<file path="src/rtl/tsp_pkg.sv">
// Shared types and constants for the TSP solver run controller.
package tsp_pkg;

  typedef enum logic [2:0] {
    ST_IDLE   = 3'd0,
    ST_LOAD   = 3'd1,
    ST_SETTLE = 3'd2,
    ST_RUN    = 3'd3,
    ST_DONE   = 3'd4
  } tsp_ctrl_state_t;

  localparam int N_CITY  = 64;
  localparam int ADDR_W  = $clog2(N_CITY);
  localparam int COORD_W = 8;
  localparam int PERF_W  = 32;

  localparam logic [15:0] LFSR_TAPS         = 16'hB400;
  localparam logic [15:0] LFSR_DEFAULT_SEED = 16'hACE1;

  // x^16+x^14+x^13+x^11+1, shifted left with feedback into bit 0
  function automatic logic [15:0] lfsr_next(input logic [15:0] v);
    return {v[14:0], ^(v & LFSR_TAPS)};
  endfunction

  // An all-zero seed would lock the LFSR, so it is replaced.
  function automatic logic [15:0] lfsr_seed_fix(input logic [15:0] s);
    return (s == 16'h0000) ? LFSR_DEFAULT_SEED : s;
  endfunction

endpackage

</file>
<file path="src/rtl/tsp_lfsr16.sv">
// 16-bit Fibonacci LFSR used to generate city coordinates; zero seeds are substituted.
module tsp_lfsr16
  import tsp_pkg::*;
(
  input  logic        clk,
  input  logic        load,
  input  logic [15:0] seed,
  input  logic        step,
  output logic [15:0] q
);

  always_ff @(posedge clk) begin
    if (load) begin
      q <= lfsr_seed_fix(seed);
    end else if (step) begin
      q <= lfsr_next(q);
    end
  end

endmodule

</file>
<file path="src/rtl/tsp_run_ctrl.sv">
// Run controller: loads LFSR city coordinates, releases the solver, tracks best tour length.
// Optional run-cycle budget enabled by defining TSP_CTRL_TIMEOUT_EN.
//
// state  | meaning
// IDLE   | solver held in reset, waiting for start
// LOAD   | writing one city coordinate per cycle
// SETTLE | one cycle, clears best/run/stall tracking
// RUN    | solver released, sampling performance after warmup
// DONE   | run ended, best held, solver keeps its final path
module tsp_run_ctrl
  import tsp_pkg::*;
#(
  parameter int WARMUP      = 4,
  parameter int STALL_LIMIT = 1 << 20,
  parameter int MAX_CYCLES  = 1 << 26
) (
  input  logic               clk,
  input  logic               rst,
  input  logic               start,
  input  logic               abort,
  input  logic [15:0]        seed,
  output logic               solver_rst,
  output logic               city_we,
  output logic [ADDR_W-1:0]  city_addr,
  output logic [COORD_W-1:0] city_x,
  output logic [COORD_W-1:0] city_y,
  input  logic [PERF_W-1:0]  performance,
  output logic [PERF_W-1:0]  best_perf,
  output logic               best_upd,
  output logic [31:0]        run_cycles,
  output logic [2:0]         state,
  output logic               done
);

  localparam logic [2:0] S_IDLE   = ST_IDLE;
  localparam logic [2:0] S_LOAD   = ST_LOAD;
  localparam logic [2:0] S_SETTLE = ST_SETTLE;
  localparam logic [2:0] S_RUN    = ST_RUN;
  localparam logic [2:0] S_DONE   = ST_DONE;

  localparam int WARM_W  = (WARMUP > 0) ? $clog2(WARMUP + 1) : 1;
  localparam int STALL_W = $clog2(STALL_LIMIT + 1);

  logic [2:0]         st_nx;
  logic [WARM_W-1:0]  warm_left;
  logic [STALL_W-1:0] stall_left;
  logic [15:0]        lfsr_q;
  logic               lfsr_load;
  logic               lfsr_step;
  logic               last_city;
  logic               sample;
  logic               improve;
  logic               stall_hit;
  logic               timeout_hit;

  tsp_lfsr16 u_lfsr (
    .clk  (clk),
    .load (lfsr_load),
    .seed (seed),
    .step (lfsr_step),
    .q    (lfsr_q)
  );

  assign lfsr_load = (state == S_IDLE || state == S_DONE) && start && !abort;
  assign lfsr_step = (state == S_LOAD);
  assign last_city = (city_addr == ADDR_W'(N_CITY - 1));
  assign sample    = (state == S_RUN) && (warm_left == '0);
  assign improve   = sample && (performance < best_perf);
  // Stall tracking is a down-counter: reloaded on improvement, terminal count at 1.
  assign stall_hit = sample && !improve && (stall_left == STALL_W'(1));

`ifdef TSP_CTRL_TIMEOUT_EN
  assign timeout_hit = (state == S_RUN) && (run_cycles == 32'(MAX_CYCLES - 1));
`else
  assign timeout_hit = 1'b0;
`endif

  always_comb begin
    st_nx = state;
    case (state)
      S_IDLE, S_DONE: if (start) st_nx = S_LOAD;
      S_LOAD:         if (last_city) st_nx = S_SETTLE;
      S_SETTLE:       st_nx = S_RUN;
      S_RUN:          if (stall_hit || timeout_hit) st_nx = S_DONE;
      default:        st_nx = S_IDLE;
    endcase
    if (abort) st_nx = S_IDLE;
  end

  always_ff @(posedge clk) begin
    if (rst) begin
      state      <= S_IDLE;
      solver_rst <= 1'b1;
      city_we    <= 1'b0;
      city_addr  <= '0;
      city_x     <= '0;
      city_y     <= '0;
      best_perf  <= '1;
      best_upd   <= 1'b0;
      run_cycles <= '0;
      done       <= 1'b0;
      warm_left  <= '0;
      stall_left <= '0;
    end else begin
      state      <= st_nx;
      solver_rst <= !(st_nx == S_RUN || st_nx == S_DONE);
      done       <= (st_nx == S_DONE);
      city_we    <= (st_nx == S_LOAD);
      best_upd   <= 1'b0;

      // Coordinate registers track the LFSR so the first city is visible with the LOAD state.
      if (lfsr_load) begin
        city_addr        <= '0;
        {city_x, city_y} <= lfsr_seed_fix(seed);
      end else if (state == S_LOAD && st_nx == S_LOAD) begin
        city_addr        <= city_addr + 1'b1;
        {city_x, city_y} <= lfsr_next(lfsr_q);
      end

      if (state == S_SETTLE && !abort) begin
        best_perf  <= '1;
        run_cycles <= '0;
        warm_left  <= WARM_W'(WARMUP);
        stall_left <= STALL_W'(STALL_LIMIT);
      end

      if (state == S_RUN && !abort) begin
        if (run_cycles != '1) run_cycles <= run_cycles + 32'd1;
        if (warm_left != '0) warm_left <= warm_left - 1'b1;
        if (improve) begin
          best_perf  <= performance;
          best_upd   <= 1'b1;
          stall_left <= STALL_W'(STALL_LIMIT);
        end else if (sample) begin
          stall_left <= stall_left - 1'b1;
        end
      end
    end
  end

endmodule

</file>
<file path="config.mk">
export PLATFORM = asap7
export DESIGN_NAME = tsp_run_ctrl
export DESIGN_NICKNAME = d
export VERILOG_FILES = /design/src/rtl/tsp_pkg.sv /design/src/rtl/tsp_lfsr16.sv /design/src/rtl/tsp_run_ctrl.sv
export SDC_FILE = /design/constraint.sdc
export NUM_CORES = 1
export LEC_CHECK = 0
export BUFFER_PORTS_ARGS = -buffer_cell BUFx2_ASAP7_75t_R
export CAP_MARGIN = 15
export CELL_PAD_IN_SITES_DETAIL_PLACEMENT = 0
export CELL_PAD_IN_SITES_GLOBAL_PLACEMENT = 2
export CORE_UTILIZATION = 36
export CORNER = TC
export DETAILED_ROUTE_END_ITERATION = 10
export GPL_ROUTABILITY_DRIVEN = 1
export HOLD_SLACK_MARGIN = 3.0
export PLACE_DENSITY = 0.82
export SLEW_MARGIN = 20
export SYNTH_ARGS = -nofsm -noshare
export SYNTH_HDL_FRONTEND = slang
export SYNTH_SLANG_ARGS = --single-unit
</file>
<file path="constraint.sdc">
# times in ps, capacitances in fF
create_clock -name clk -period 490 [get_ports clk]
set_clock_uncertainty 15 [all_clocks]
set_input_delay 98 -clock clk [delete_from_list [all_inputs] [get_ports clk]]
set_output_delay 98 -clock clk [all_outputs]
set_load 1 [all_outputs]
</file>
### Word level (Yosys, flattened, before mapping)

Cells that the tools add are included.

* register bits after elaboration: 133
* bits in latches: 0
* RAM bits: 0
* ROM bits: 0
* bits of input ports: 52
* output and inout bits: 93
* word-level logic and storage cells: 79
* memories kept: 0

* add/sub/neg operators: 4
* multiply operators: 0
* div/mod/pow operators: 0
* order comparisons: 1
* equal/unequal tests: 10
* shift operators: 0
* muxes and demuxes: 26
* bitwise operators: 1
* reduce and logical (&&, ||, !) cells: 24

Operator list (number)
* 32-bit two-way mux: 6
* 21-bit two-way mux: 4
* 16-bit two-way mux: 3
* 32-bit by 1-bit adder with 32-bit output (second input constant): 1
* 32-bit less-than comparator: 1
* 8-bit two-way mux: 4
* 32-bit inequality test (second input constant): 1
* 21-bit by 1-bit equality test with 1-bit output (second input constant): 1
* 3-bit two-way mux: 7
* 21-bit by 1-bit subtractor with 21-bit output (second input constant): 1
* 16-bit logical NOT: 1
* 16-bit parity: 1
* 3-bit case mux with 4 select lines: 1
* 3-bit by 2-bit equality test with 1-bit output (second input constant): 3
* 1-bit logical AND: 9
* 6-bit by 1-bit adder with 6-bit output (second input constant): 1
* 3-bit by 1-bit equality test with 1-bit output (second input constant): 2
* 3-bit equality test (second input constant): 2
* 6-bit equality test (second input constant): 1
* 3-bit logical NOT: 2
* 2-bit OR reduction: 3
* 2-bit nonzero test: 2
* 1-bit logical NOT: 3
* 3-bit nonzero test: 1
* other kinds (4): 5

### Depth between registers and ports, before layout

Gate-level depths: netlist of run 1.

* word-level depth: 13
* gate-level depth with buffers: 10
* gate-level depth less buffers: 8

### Modules after synthesis

From an unflattened synthesis of run 1, not the netlist that was laid out.

* cell total of the unflattened synthesis: 866
* area, all modules: 108.082 um^2

By module, submodules not included
* tsp_run_ctrl: instances 1, cells each 769, area an instance 95.747 um^2, seq. area each 33.826 um^2
* tsp_lfsr16: instances 1, cells each 97, area an instance 12.335 um^2, seq. area each 4.666 um^2

### Least setup slack after synthesis of run 1

OpenSTA, ideal clock, no wires.

* path type: input to register
* start: input port abort
* end: register run_cycles[25]
* library setup time: 20.6 ps
* arrival time: 376.5 ps
* required time: 454.4 ps
* slack: 77.9 ps
* cell stages on the path: 10
* buffers on the path: 2
* path through: BUFx4f -> INVx1 -> AND4x2 -> OA211x2 -> BUFx6f -> NAND3x2 -> OR4x2 -> OR3x1 -> OR3x1 -> NAND2x1

* cells in the longest elaborated chain, start to end: 5
* elaborated cells on any way between the ends: 6
* classes of those cells: mux: 3; reduce/logical: 3

Ends and longest elaborated chain
* start: declaration: RTL line tsp_run_ctrl.sv:20 `input logic abort,`
* 1-bit logical NOT (*): RTL line tsp_run_ctrl.sv:120, tsp_run_ctrl.sv:127
* 1-bit logical AND: RTL line tsp_run_ctrl.sv:120 `if (state == S_SETTLE && !abort) begin`
* 32-bit two-way mux: RTL line tsp_run_ctrl.sv:120
* 32-bit two-way mux: RTL line tsp_run_ctrl.sv:128 `if (run_cycles != '1) run_cycles <= run_cycles + 32'd1;`
* 32-bit two-way mux (*): RTL line tsp_run_ctrl.sv:127 `if (state == S_RUN && !abort) begin`
* end signal: assignment: RTL line tsp_run_ctrl.sv:128
* end: declaration: RTL line tsp_run_ctrl.sv:30 `output logic [31:0] run_cycles,`

Mark *: on every way between the ends. The rest lies on a longest branch, timed or not.
A chain may end at the register's enable or synchronous reset.

### Final worst setup path of run 1

* start: register run_cycles[24]
* end: register run_cycles[29]

* cells in the longest elaborated chain, start to end: 3
* elaborated cells on any way between the ends: 4
* classes of those cells: add/sub: 1; eq/ne: 1; mux: 2

Ends and longest elaborated chain (RTL line)
* 32-bit by 1-bit adder with 32-bit output / 32-bit inequality test (equally long branches): tsp_run_ctrl.sv:128
* 32-bit two-way mux (*): tsp_run_ctrl.sv:128
* 32-bit two-way mux (*): tsp_run_ctrl.sv:127

Marked as above.

==> out/qor.txt, run 1 <==
DIE
-----------------------------------------------------------------------------------------
Core outline area                                                                 291 µm²
Ports                                                                                 145
Std cell rows                                                                          63
Height of the die                                                                 19.2 µm
Die boundary width                                                                19.2 µm
Initial Util                                                                        36.4%
Die footprint                                                                     367 µm²

LAYOUT
-----------------------------------------------------------------------------------------
Utilization of the core after routing                                               43.0%
Post-route cell area                                                              125 µm²
Share of layout cells above drive strength 1                                        34.3%
Area growth, synth to finish                                                        17.9%
Net count, final                                                                     1050
Diode count                                                                             0

CRITICAL PATH
-----------------------------------------------------------------------------------------
Startpoint of the worst register-to-register path                            run_cycles[24]
Required arrival time at the worst endpoint                                        546 ps
Critical Path Source                                                         run_cycles[24]
Max Fanout on Critical Path                                                             9
R2r endpoint                                                                 run_cycles[29]
Classification of the worst setup path                                            reg2reg
Crit path capture type                                                          flip-flop
Register-to-Register Path Depth                                                         8
Critical path arrival                                                              473 ps
Setup slack of the most critical reg-to-reg path                                    73 ps
Startpoint type of the worst setup path                                         flip-flop

YOSYS
-----------------------------------------------------------------------------------------
Cell count after synthesis                                                            869
Yosys warnings                                                                          1
Simple logic cell fraction of the synthesized area                                  25.8%
Netlist Area Pre-Place                                                            106 µm²
Number of synthesized register bits                                                   132
Fraction of synthesized cell area in xor and xnor cells                             4.53%
Unique cell type count in the Yosys netlist                                            42
Share of the yosys chip area belonging to registers                                 36.3%
Combinational family with the most area after synthesis                      simple AND/OR/NAND/NOR gates
Net Count, Synth                                                                      921
Adder-cell area share of the yosys netlist                                         0.371%
Proportion of register bits with asynchronous set or reset after synthesis             0%
Most frequently used flop master after synthesis                             DFFHQNx1_ASAP7_75t_R
Complex-gate fraction of the synthesized area                                       24.1%
Average cell area after synthesis                                               0.122 µm²

CLOCK TREE
-----------------------------------------------------------------------------------------
Clk slew on worst S/H paths                                                         18 ps
Number of buffers inserted during clock tree synthesis                                 17
CTS H-Tree Depth                                                                        4
Clock root buffer                                                            BUFx4_ASAP7_75t_R
TritonCTS Sinks                                                                       132
Post-CTS Setup Inserts                                                                  0
TritonCTS clock tree                                                                built
Number of gates given a new drive strength after cts                                    0
Max clock buf depth                                                                     2
# hold bufs at CTS                                                                      0
Worst skew pair latency                                                             86 ps

DETAILED ROUTING
-----------------------------------------------------------------------------------------
Post-detailed-route wirelength per cell                                           2.15 µm
Aggregate routed wire length                                                      2.45 mm
Per-cell via count in the routed design                                              7.26
DRC errors left                                                                         0
First-iteration detailed-routing DRC count                                            230
Total iterations of the first detailed-routing run                                      4
Antenna Violating Nets Remaining                                                        0
Total vias in the final route                                                        8260

TIMING
-----------------------------------------------------------------------------------------
Total Neg Setup Slack                                                                0 ps
Max-slew headroom at the worst pin                                                  59.7%
Ratio of final minimum period to clock period                                       85.1%
Final setup violation count                                                             0
Final period demand of the worst path                                              417 ps
Number of slew-limit violations in the final report                                     0
Unrepaired setup endpoints after global routing                                        no
Number of endpoints with negative hold slack in the final report                        0
Measured slew at the worst slew-check pin                                          129 ps
Peak Freq                                                                        2400 MHz

OUTCOME
-----------------------------------------------------------------------------------------
Run status                                                                   complete, no violations

POWER AND IR DROP
-----------------------------------------------------------------------------------------
VDD IR max                                                                      0.00261 V
Standby leakage power                                                              120 nW
Power density normalized to cell area                                         6760 nW/µm²

PLACED DESIGN
-----------------------------------------------------------------------------------------
Total half-perimeter wirelength after legalization and detailed placement         1.72 mm
Number of port buffers                                                                144
Instance area after placement                                                     118 µm²
Final estimated routing congestion in global placement                              0.534

GRT
-----------------------------------------------------------------------------------------
Total global-route track usage                                                      8.12%
Aggregate global routing overflow                                                       0
Wire length of the first global-routing pass                                      3.82 mm
Largest net degree at the start of global routing                                      69
Number of global-route vias before repair                                            7684

MIN PATH
-----------------------------------------------------------------------------------------
Worst hold path endpoint                                                     best_perf[0]
Hold path depth                                                                         2
Hold path startpoint                                                         performance[0]
Hold Crit Class                                                                    in2reg

JOB
-----------------------------------------------------------------------------------------
# Max-Cap Violations                                                                    0

## where the power goes
part	switching, mW	total (mW)	internal [mW]
clock network	0.164	0.393	0.229
registers	0.0125	0.357	0.345
logic	0.0451	0.0954	0.0502
## cells by family (layout without fill, tap and decap cells)
family | after synthesis | count (layout)
AOI/OAI and AO/OA | 228 | 228
buffers and inverters | 183 | 325
adders and majority gates | 3 | 3
DFF | 132 | 132
xor gates and xnor gates | 30 | 30
and+or+nand+nor | 293 | 293
## how the worst max path moves through the flow
stage,to,slack (ps)
final,run_cycles[29],73
after global routing,run_cycles[29],60
after CTS,run_cycles[29],74
after detailed placement,best_perf[29],38
after global placement,best_perf[27],45
after floorplan,run_cycles[25],78
## stage by stage
stage / setup slack, ps / hold slack (ps) / power, mW / cells
finish: 73.0 / 22.9 / 0.846 / 1137
global placement: 44.9 / 38.7 / 0.464 / 1105
global route: 59.6 / 16.2 / 0.867 / 1137
floorplan: 77.9 / 37.0 / 0.441 / 869
CTS: 74.4 / 19.7 / 0.851 / 1137
detailed placement: 38.2 / 39.0 / 0.464 / 1105
## registers in the layout (all words and copies together), names as in the netlist
name / cells
best_perf: 32
best_upd: 1
city_addr: 6
city_we: 1
city_x: 8
city_y: 8
run_cycles: 32
solver_rst: 1
stall_left: 21
state: 3
u_lfsr.q: 16
warm_left: 3
## routing by layer
metal	routed length, µm	track usage, %	share of wire [%]	vias to the layer above
M7	0	0	0	-
M6	0	0	0	0
M5	108	2.77	4.4	0
M4	179	2.58	7.3	111
M3	1160	15.7	47	403
M2	1000	18.7	41	4439
M1	-	-	-	3307
## cells in the final DEF, fill, tap and decap left out, types with 15 or more instances in the layout
master and count:
BUFx2_ASAP7_75t_R 144, INVx1_ASAP7_75t_R 137, DFFHQNx1_ASAP7_75t_R 132, OR3x1_ASAP7_75t_R 73, OA21x2_ASAP7_75t_R 52, AND3x1_ASAP7_75t_R 48, AO21x1_ASAP7_75t_R 47, NOR2x1_ASAP7_75t_R 40
AO32x1_ASAP7_75t_R 37, AND2x2_ASAP7_75t_R 32, NAND2x1_ASAP7_75t_R 27, AOI21x1_ASAP7_75t_R 23, AO221x1_ASAP7_75t_R 20, OAI21x1_ASAP7_75t_R 19, AND4x1_ASAP7_75t_R 18, XOR2x2_ASAP7_75t_R 17
BUFx10_ASAP7_75t_R 17, OA211x2_ASAP7_75t_R 15, OR2x2_ASAP7_75t_R 15
## synthesized netlist by cell type (all sizes together) (13+ instances only)
cell,n,area [µm²]
OA211,15,1.75
OR4,15,1.60
AOI21,23,2.68
AND2,32,2.80
AO21,48,4.21
XOR2,17,2.73
INV,139,6.11
AND4,19,1.95
AND3,48,4.20
BUF,44,3.38
OA21,52,5.31
OR3,73,6.39
XNOR2,13,2.08
OAI21,19,2.22
NAND2,28,2.51
AO221,20,2.92
DFFHQN,132,38.5
AO32,37,4.32
NOR2,40,3.50
OR2,16,1.43
## worst max-delay path: stages, from the launching register on
cell                  delay [ps]
DFFHQNx1_ASAP7_75t_R          65
OR4x2_ASAP7_75t_R             63
OR5x1_ASAP7_75t_R             60
OA211x2_ASAP7_75t_R           54
NAND3x2_ASAP7_75t_R           35
OR4x2_ASAP7_75t_R             36
OR4x1_ASAP7_75t_R             27
AND3x1_ASAP7_75t_R            25
AO21x2_ASAP7_75t_R            17
## area by class of cell
class                           instances  area [µm²]
Inverter                              139        6.11
Clock buffer                           21        4.88
Clock inverter                         11        2.38
Sequential cell                       132        38.5
Multi-Input combinational cell        554        58.1
Timing Repair Buffer                  154        11.5
Tap cell                              126        3.67
Fill cell                            1558         166
(Power assumes the default switching activity.)
==> run 2: changes to the inputs <==
- PLACE_DENSITY: 0.82 -> 0.88
- RECOVER_POWER: not set -> 50
==> run 2 against run 1 <==
- critical path depth unchanged
- non-clock buffer count down 2
- first-iteration DRC count down 3.5%
==> out/qor.txt, run 2 (synthesis gave the netlist of run 1 again) <==
OUTCOME
----------------------------------------------------------------------------------------
Run status                                                                  complete, no violations

CRITICAL PATH
----------------------------------------------------------------------------------------
Critical path arrival                                                             474 ps   about the same
Setup slack of the most critical reg-to-reg path                                   73 ps   about the same
Startpoint type of the worst setup path                                        flip-flop
Classification of the worst setup path                                           reg2reg
Cell-by-cell trace of the critical path                                     OR4x1, OR5x1, OA211x2, NAND3x2, OR4x2, OR4x1, AND3x1, AO21x2
Crit-path max cell delay                                                           65 ps   about the same
Register-to-Register Path Depth                                                        8   unchanged
Required arrival time at the worst endpoint                                       547 ps   about the same
Max Fanout on Critical Path                                                            9   unchanged
Critical Path Source                                                        run_cycles[24]
Slowest CP cell                                                             DFFHQNx1_ASAP7_75t_R
R2r endpoint                                                                run_cycles[29]
Endpoint of the worst setup timing path                                     run_cycles[29]
Crit path capture type                                                         flip-flop
Cell with the most instances on the worst path                              OR4x1_ASAP7_75t_R
Startpoint of the worst register-to-register path                           run_cycles[24]

CLOCK TREE
----------------------------------------------------------------------------------------
Number of buffers inserted during clock tree synthesis                                17   unchanged
TritonCTS Sinks                                                                      132   unchanged
CTS H-Tree Depth                                                                       4   unchanged
Number of gates given a new drive strength after cts                                   0   unchanged
Worst skew pair latency                                                            88 ps   +2 ps
# hold bufs at CTS                                                                     0   unchanged
Clock root buffer                                                           BUFx4_ASAP7_75t_R
TritonCTS clock tree                                                               built
Post-CTS Setup Inserts                                                                 0   unchanged
Max clock buf depth                                                                    2   unchanged
Clk slew on worst S/H paths                                                        22 ps   +4 ps

LAYOUT
----------------------------------------------------------------------------------------
Diode count                                                                            0   unchanged
Utilization of the core after routing                                              43.1%   +0.10 points
Area growth, synth to finish                                                       18.2%
Most used cells in the layout excluding fill and tap cells                  BUFx2_ASAP7_75t_R, INVx1_ASAP7_75t_R, DFFHQNx1_ASAP7_75t_R, OR3x1_ASAP7_75t_R, OA21x2_ASAP7_75t_R
Register area                                                                   38.5 µm²   unchanged
Most common cell after layout, fill and taps aside                          BUFx2_ASAP7_75t_R
Area of combinational cells with multiple inputs                                58.1 µm²   about the same
Share of layout cells above drive strength 1                                       33.9%   -0.43 points
Layout filler cell count                                                            1524   -2.2%
Regs by FF count                                                            best_perf: 32 flops, run_cycles: 32 flops, stall_left: 21 flops
Net count, final                                                                    1048   -0.19%

POWER AND IR DROP
----------------------------------------------------------------------------------------
Combinational share of power                                                       11.5%   +0.2 points
Power density normalized to cell area                                        6600 nW/µm²   -2.3%
Switching Power                                                                 0.229 mW   +3.4%
Standby leakage power                                                             119 nW   -0.72%
VDD IR max                                                                     0.00305 V   +17%
Register share of total power                                                      43.1%   +0.8 points
Sw frac                                                                            27.6%   +1.5 points
Cell internal pwr                                                               0.599 mW   -4.0%
Clock Power Share                                                                  45.4%   -1.1 points

DIE
----------------------------------------------------------------------------------------
Height of the die                                                                19.2 µm   unchanged
Ports                                                                                145   unchanged
Core outline area                                                                291 µm²   unchanged
Die footprint                                                                    367 µm²   unchanged
Std cell rows                                                                         63   unchanged
Initial Util                                                                       36.4%   unchanged
Die boundary width                                                               19.2 µm   unchanged

TIMING
----------------------------------------------------------------------------------------
Fin Hold WS                                                                      19.5 ps   -3.42 ps
Max-slew headroom at the worst pin                                                 65.8%   +6.1 points
Minimum setup slack in the final design                                          73.2 ps   +0.222 ps
Measured slew at the worst slew-check pin                                         109 ps   -19.6 ps
Number of slew-limit violations in the final report                                    0   unchanged
Peak Freq                                                                       2400 MHz   about the same
Ratio of final minimum period to clock period                                      85.1%   about the same
Number of endpoints with negative hold slack in the final report                       0   unchanged
Final period demand of the worst path                                             417 ps   -0.222 ps
Total Neg Setup Slack                                                               0 ps   unchanged
Unrepaired setup endpoints after global routing                                       no
Final setup violation count                                                            0   unchanged

PLACED DESIGN
----------------------------------------------------------------------------------------
Total half-perimeter wirelength after legalization and detailed placement        1.75 mm   +1.3%
Final estimated routing congestion in global placement                             0.543   +1.6%
Number of port buffers                                                               144   unchanged
Worst setup slack before clock tree synthesis                                    46.9 ps   +8.76 ps

MIN PATH
----------------------------------------------------------------------------------------
Hold Crit Class                                                                   in2reg

DETAILED ROUTING
----------------------------------------------------------------------------------------
Total iterations of the first detailed-routing run                                     6   +2
Antenna Violating Nets Remaining                                                       0   unchanged
DRC errors left                                                                        0   unchanged
Total vias in the final route                                                       8381   +1.5%
Post-detailed-route wirelength per cell                                          2.14 µm   -0.72%
First-iteration detailed-routing DRC count                                           222   -3.5%
Aggregate routed wire length                                                     2.43 mm   -0.90%
Per-cell via count in the routed design                                             7.38   +1.6%

GRT
----------------------------------------------------------------------------------------
Largest net degree at the start of global routing                                     55   -20%
Aggregate global routing overflow                                                      0   unchanged
Wire length of the first global-routing pass                                     3.87 mm   +1.3%
Total global-route track usage                                                     8.07%   -0.058 points
Number of global-route vias before repair                                           7872   +2.4%

JOB
----------------------------------------------------------------------------------------
# Max-Cap Violations                                                                   0   unchanged

[run 2: cell types whose count changed in the layout (fill, tap and decap cells not counted), sizes merged]
cell     before  now
CKINVDC       5    9
INV         145  143
BUF         175  171
[run 2: layer usage]
metal	vias to the layer above	track usage, %	wire length (µm)
M2	4568	18.4	988
M5	0	2.44	96
M1	3303	-	-
M4	114	2.77	190
M3	396	15.8	1150
M6	0	0	0
M7	-	0	0
[run 2: final cells by class]
| cell class | instances | share of cell area [%] |
|---|---|---|
| Sequential cell | 132 | 30.7 |
| Timing Repair Buffer | 152 | 9.09 |
| Multi-Input combinational cell | 554 | 46.3 |
| Tap cell | 126 | 2.93 |
| Clock buffer | 19 | 3.38 |
| Inverter | 139 | 4.85 |
| Clock inverter | 13 | 2.74 |
[run 2: worst min path at each step]
stage | cells past startpoint | startpoint | end
2_1_floorplan | 1 | u_lfsr.q[15] | u_lfsr.q[15]
3_3_place_gp | 1 | u_lfsr.q[15] | u_lfsr.q[15]
3_5_place_dp | 1 | u_lfsr.q[15] | u_lfsr.q[15]
4_1_cts | 2 | performance[13] | best_perf[13]
5_1_grt | 2 | performance[13] | best_perf[13]
6_report | 2 | performance[13] | best_perf[13]
[run 2: critical path: cells and delay by family (launching register included)]
family	cells	cell delay (ps)
flip-flops	1	65
AO/OA/AOI/OAI	2	72
AND/OR/NAND/NOR	6	247
[run 2: power groups by stage]
| stage | clock [mW] | sequential (mW) | combinational (mW) |
|---|---|---|---|
| 2_1_floorplan | 0 | 0.367 | 0.0742 |
| 3_3_place_gp | 0 | 0.369 | 0.0950 |
| 3_5_place_dp | 0 | 0.369 | 0.0950 |
| 4_1_cts | 0.379 | 0.358 | 0.0956 |
| 5_1_grt | 0.392 | 0.358 | 0.100 |
| 6_report | 0.376 | 0.357 | 0.0951 |
[run 2: stage by stage]
stage	instances	area, µm²	power (mW)
finish	1135	125	0.828
global route	1135	125	0.850
CTS	1135	126	0.833
detailed placement	1103	118	0.464
global placement	1103	118	0.464
floorplan	869	106	0.441
==> run 3: changes to the inputs <==
- CORE_UTILIZATION: 36 -> 39
- PLACE_DENSITY: 0.88 -> 0.93
- clock period: 490 -> 530 ps (I/O delays scaled with it)
==> run 3 against run 2 <==
- sequential power is 7.3% lower
- via count shrank 0.51%
- core utilization up 3.4 points
- sequential share of layout area increased by 0.33 points
- global-route usage barely moved
- wire length fell by 4.2%
- cell count down 0.62%
- critical endpoint unchanged
- die area fell by 6.9%
- clock power is 2% higher
- combinational power decreased by 7.7%
- first-iteration DRC count down 16%
==> out/qor.txt, run 3 (synthesis gave the netlist of run 1 again) <==
GRT
----------------------------------------------------------------------------------------
Wire length of the first global-routing pass                                     3.66 mm   -5.4%
Number of global-route vias before repair                                           7694   -2.3%
Aggregate global routing overflow                                                      0   unchanged
Largest net degree at the start of global routing                                     51   -7.3%
Total global-route track usage                                                     8.09%   +0.028 points

CLOCK TREE
----------------------------------------------------------------------------------------
Worst skew pair latency                                                            86 ps   -2 ps
CTS H-Tree Depth                                                                       4   unchanged
TritonCTS Sinks                                                                      132   unchanged
Max clock buf depth                                                                    2   unchanged
Clk slew on worst S/H paths                                                        16 ps   -6 ps
Number of gates given a new drive strength after cts                                   0   unchanged
TritonCTS clock tree                                                               built
Post-CTS Setup Inserts                                                                 0   unchanged
# hold bufs at CTS                                                                     0   unchanged
Number of buffers inserted during clock tree synthesis                                17   unchanged
Clock root buffer                                                           BUFx4_ASAP7_75t_R

TIMING
----------------------------------------------------------------------------------------
Number of slew-limit violations in the final report                                    0   unchanged
Final setup violation count                                                            0   unchanged
Measured slew at the worst slew-check pin                                         161 ps   +52.0 ps
Peak Freq                                                                       2420 MHz   +0.99%
Ratio of final minimum period to clock period                                      77.9%   -7.2 points
Number of endpoints with negative hold slack in the final report                       0   unchanged
Fin Hold WS                                                                      31.3 ps   +11.8 ps
Final period demand of the worst path                                             413 ps   -4.09 ps
Unrepaired setup endpoints after global routing                                       no
Total Neg Setup Slack                                                               0 ps   unchanged
Max-slew headroom at the worst pin                                                 49.5%   -16 points
Minimum setup slack in the final design                                           117 ps   +44.1 ps

CRITICAL PATH
----------------------------------------------------------------------------------------
Register-to-Register Path Depth                                                        8   unchanged
Crit path capture type                                                         flip-flop
Setup slack of the most critical reg-to-reg path                                  117 ps   +44 ps
Classification of the worst setup path                                           reg2reg
Startpoint of the worst register-to-register path                           run_cycles[23]
R2r endpoint                                                                run_cycles[29]
Critical path arrival                                                             470 ps   -4 ps
Max Fanout on Critical Path                                                            9   unchanged
Required arrival time at the worst endpoint                                       587 ps   +41 ps
Startpoint type of the worst setup path                                        flip-flop

MIN PATH
----------------------------------------------------------------------------------------
Hold Crit Class                                                                   in2reg
Worst hold path endpoint                                                    best_perf[0]
Hold path startpoint                                                        performance[0]
Hold path depth                                                                        2   unchanged

DIE
----------------------------------------------------------------------------------------
Die boundary width                                                               18.5 µm   -3.5%
Height of the die                                                                18.5 µm   -3.5%
Die footprint                                                                    342 µm²   -6.9%
Std cell rows                                                                         60   -4.8%
Initial Util                                                                       39.8%   +3.3 points
Core outline area                                                                267 µm²   -8.4%
Ports                                                                                145   unchanged

DETAILED ROUTING
----------------------------------------------------------------------------------------
Post-detailed-route wirelength per cell                                          2.06 µm   -3.6%
M3 Routed Length                                                                 1.07 mm   -7.5%
Total iterations of the first detailed-routing run                                     4   -2
Aggregate routed wire length                                                     2.33 mm   -4.2%
Antenna Violating Nets Remaining                                                       0   unchanged
M2 wire length                                                                    954 µm   -3.4%
Total vias in the final route                                                       8338   -0.51%
DRC errors left                                                                        0   unchanged
Per-cell via count in the routed design                                             7.39   +0.10%
First-iteration detailed-routing DRC count                                           187   -16%
Amount of wire on M4 after detailed routing                                       209 µm   +10%

POWER AND IR DROP
----------------------------------------------------------------------------------------
Cell internal pwr                                                               0.622 mW   +3.8%
Power density normalized to cell area                                        6480 nW/µm²   -1.9%
VDD IR max                                                                     0.00258 V   -15%
Combinational share of power                                                       10.9%   -0.6 points
Switching Power                                                                 0.182 mW   -21%
Standby leakage power                                                             120 nW   +0.85%
Clock Power Share                                                                  47.9%   +2.5 points
Design Power                                                                    0.804 mW   -3.0%
Register share of total power                                                      41.2%   -1.9 points
Sw frac                                                                            22.6%   -5.0 points

PLACED DESIGN
----------------------------------------------------------------------------------------
Total half-perimeter wirelength after legalization and detailed placement        1.68 mm   -4.1%
Number of port buffers                                                               144   unchanged
Worst setup slack before clock tree synthesis                                    61.5 ps   +14.6 ps
Instance area after placement                                                    117 µm²   -0.32%
Final estimated routing congestion in global placement                             0.540   -0.44%

LAYOUT
----------------------------------------------------------------------------------------
Post-route cell area                                                             124 µm²   -1.1%
Diode count                                                                            0   unchanged
Share of layout cells above drive strength 1                                       33.9%   about the same
Most used cells in the layout excluding fill and tap cells                  BUFx2_ASAP7_75t_R, INVx1_ASAP7_75t_R, DFFHQNx1_ASAP7_75t_R, OR3x1_ASAP7_75t_R, OA21x2_ASAP7_75t_R
Most common cell after layout, fill and taps aside                          BUFx2_ASAP7_75t_R
Area growth, synth to finish                                                       17.0%
Regs by FF count                                                            best_perf: 32 flops, run_cycles: 32 flops, stall_left: 21 flops
Net count, final                                                                    1047   -0.095%

OUTCOME
----------------------------------------------------------------------------------------
Run status                                                                  complete, no violations

JOB
----------------------------------------------------------------------------------------
# Max-Cap Violations                                                                   0   unchanged

[run 3: cell types whose count changed in the layout (fill, tap and decap cells not counted), moves of 2 or more]
cell	before	now
CKINVDCx5p33_ASAP7_75t_R	4	0
BUFx2_ASAP7_75t_R	146	149
BUFx24_ASAP7_75t_R	2	5
BUFx10_ASAP7_75t_R	16	18
BUFx4f_ASAP7_75t_R	0	2
BUFx6f_ASAP7_75t_R	4	2
CKINVDCx6p67_ASAP7_75t_R	2	0
CKINVDCx8_ASAP7_75t_R	2	0
INVx8_ASAP7_75t_R	2	0
[run 3: final cells by class]
class | instances | area [µm²]
Fill cell | 1424 | 143
Multi-Input combinational cell | 554 | 58.1
Sequential cell | 132 | 38.5
Timing Repair Buffer | 151 | 11.2
Clock buffer | 28 | 6.34
Inverter | 139 | 6.08
Tap cell | 120 | 3.50
Clock inverter | 4 | 0.394
[run 3: per-stage QoR]
step / cells / util, %
global route: 1128 / 46.5
finish: 1128 / 46.5
global placement: 1096 / 44.0
detailed placement: 1096 / 44.0
CTS: 1128 / 46.6
floorplan: 869 / -
[run 3: how the worst max path moves through the flow]
stage / startpoint / end / slack (ps) / cells after the start
after CTS: run_cycles[23] / run_cycles[29] / 121 / 8
after global placement: performance[31] / best_perf[15] / 68 / 10
after detailed placement: performance[31] / best_perf[16] / 62 / 10
after floorplan: abort / run_cycles[25] / 110 / 10
final: run_cycles[23] / run_cycles[29] / 117 / 8
after global routing: run_cycles[24] / run_cycles[8] / 105 / 8
[run 3: per-layer routing]
layer / vias up / global-route usage (%) / part of all wire, %
M4: 108 / 2.75 / 9.0
M6: 0 / 0 / 0
M5: 0 / 2.74 / 4.0
M3: 450 / 15.2 / 46
M1: 3301 / - / -
M2: 4479 / 19.1 / 41
M7: - / 0 / 0
[run 3: power groups by stage]
stage | Clock, mW | Combinational, mW | Sequential [mW]
4_1_cts | 0.387 | 0.0882 | 0.332
6_report | 0.385 | 0.0878 | 0.331
3_5_place_dp | 0 | 0.0877 | 0.341
2_1_floorplan | 0 | 0.0686 | 0.339
5_1_grt | 0.397 | 0.0921 | 0.332
3_3_place_gp | 0 | 0.0878 | 0.341
[run 3: critical path, cell delays in order, from the launching register on]
cell and delay [ps]:
DFFHQNx1_ASAP7_75t_R 65, OR4x2_ASAP7_75t_R 61, OR5x1_ASAP7_75t_R 60, OA211x2_ASAP7_75t_R 55, NAND3x2_ASAP7_75t_R 35, OR4x2_ASAP7_75t_R 35, OR4x1_ASAP7_75t_R 26, AND3x1_ASAP7_75t_R 26
AO21x2_ASAP7_75t_R 17
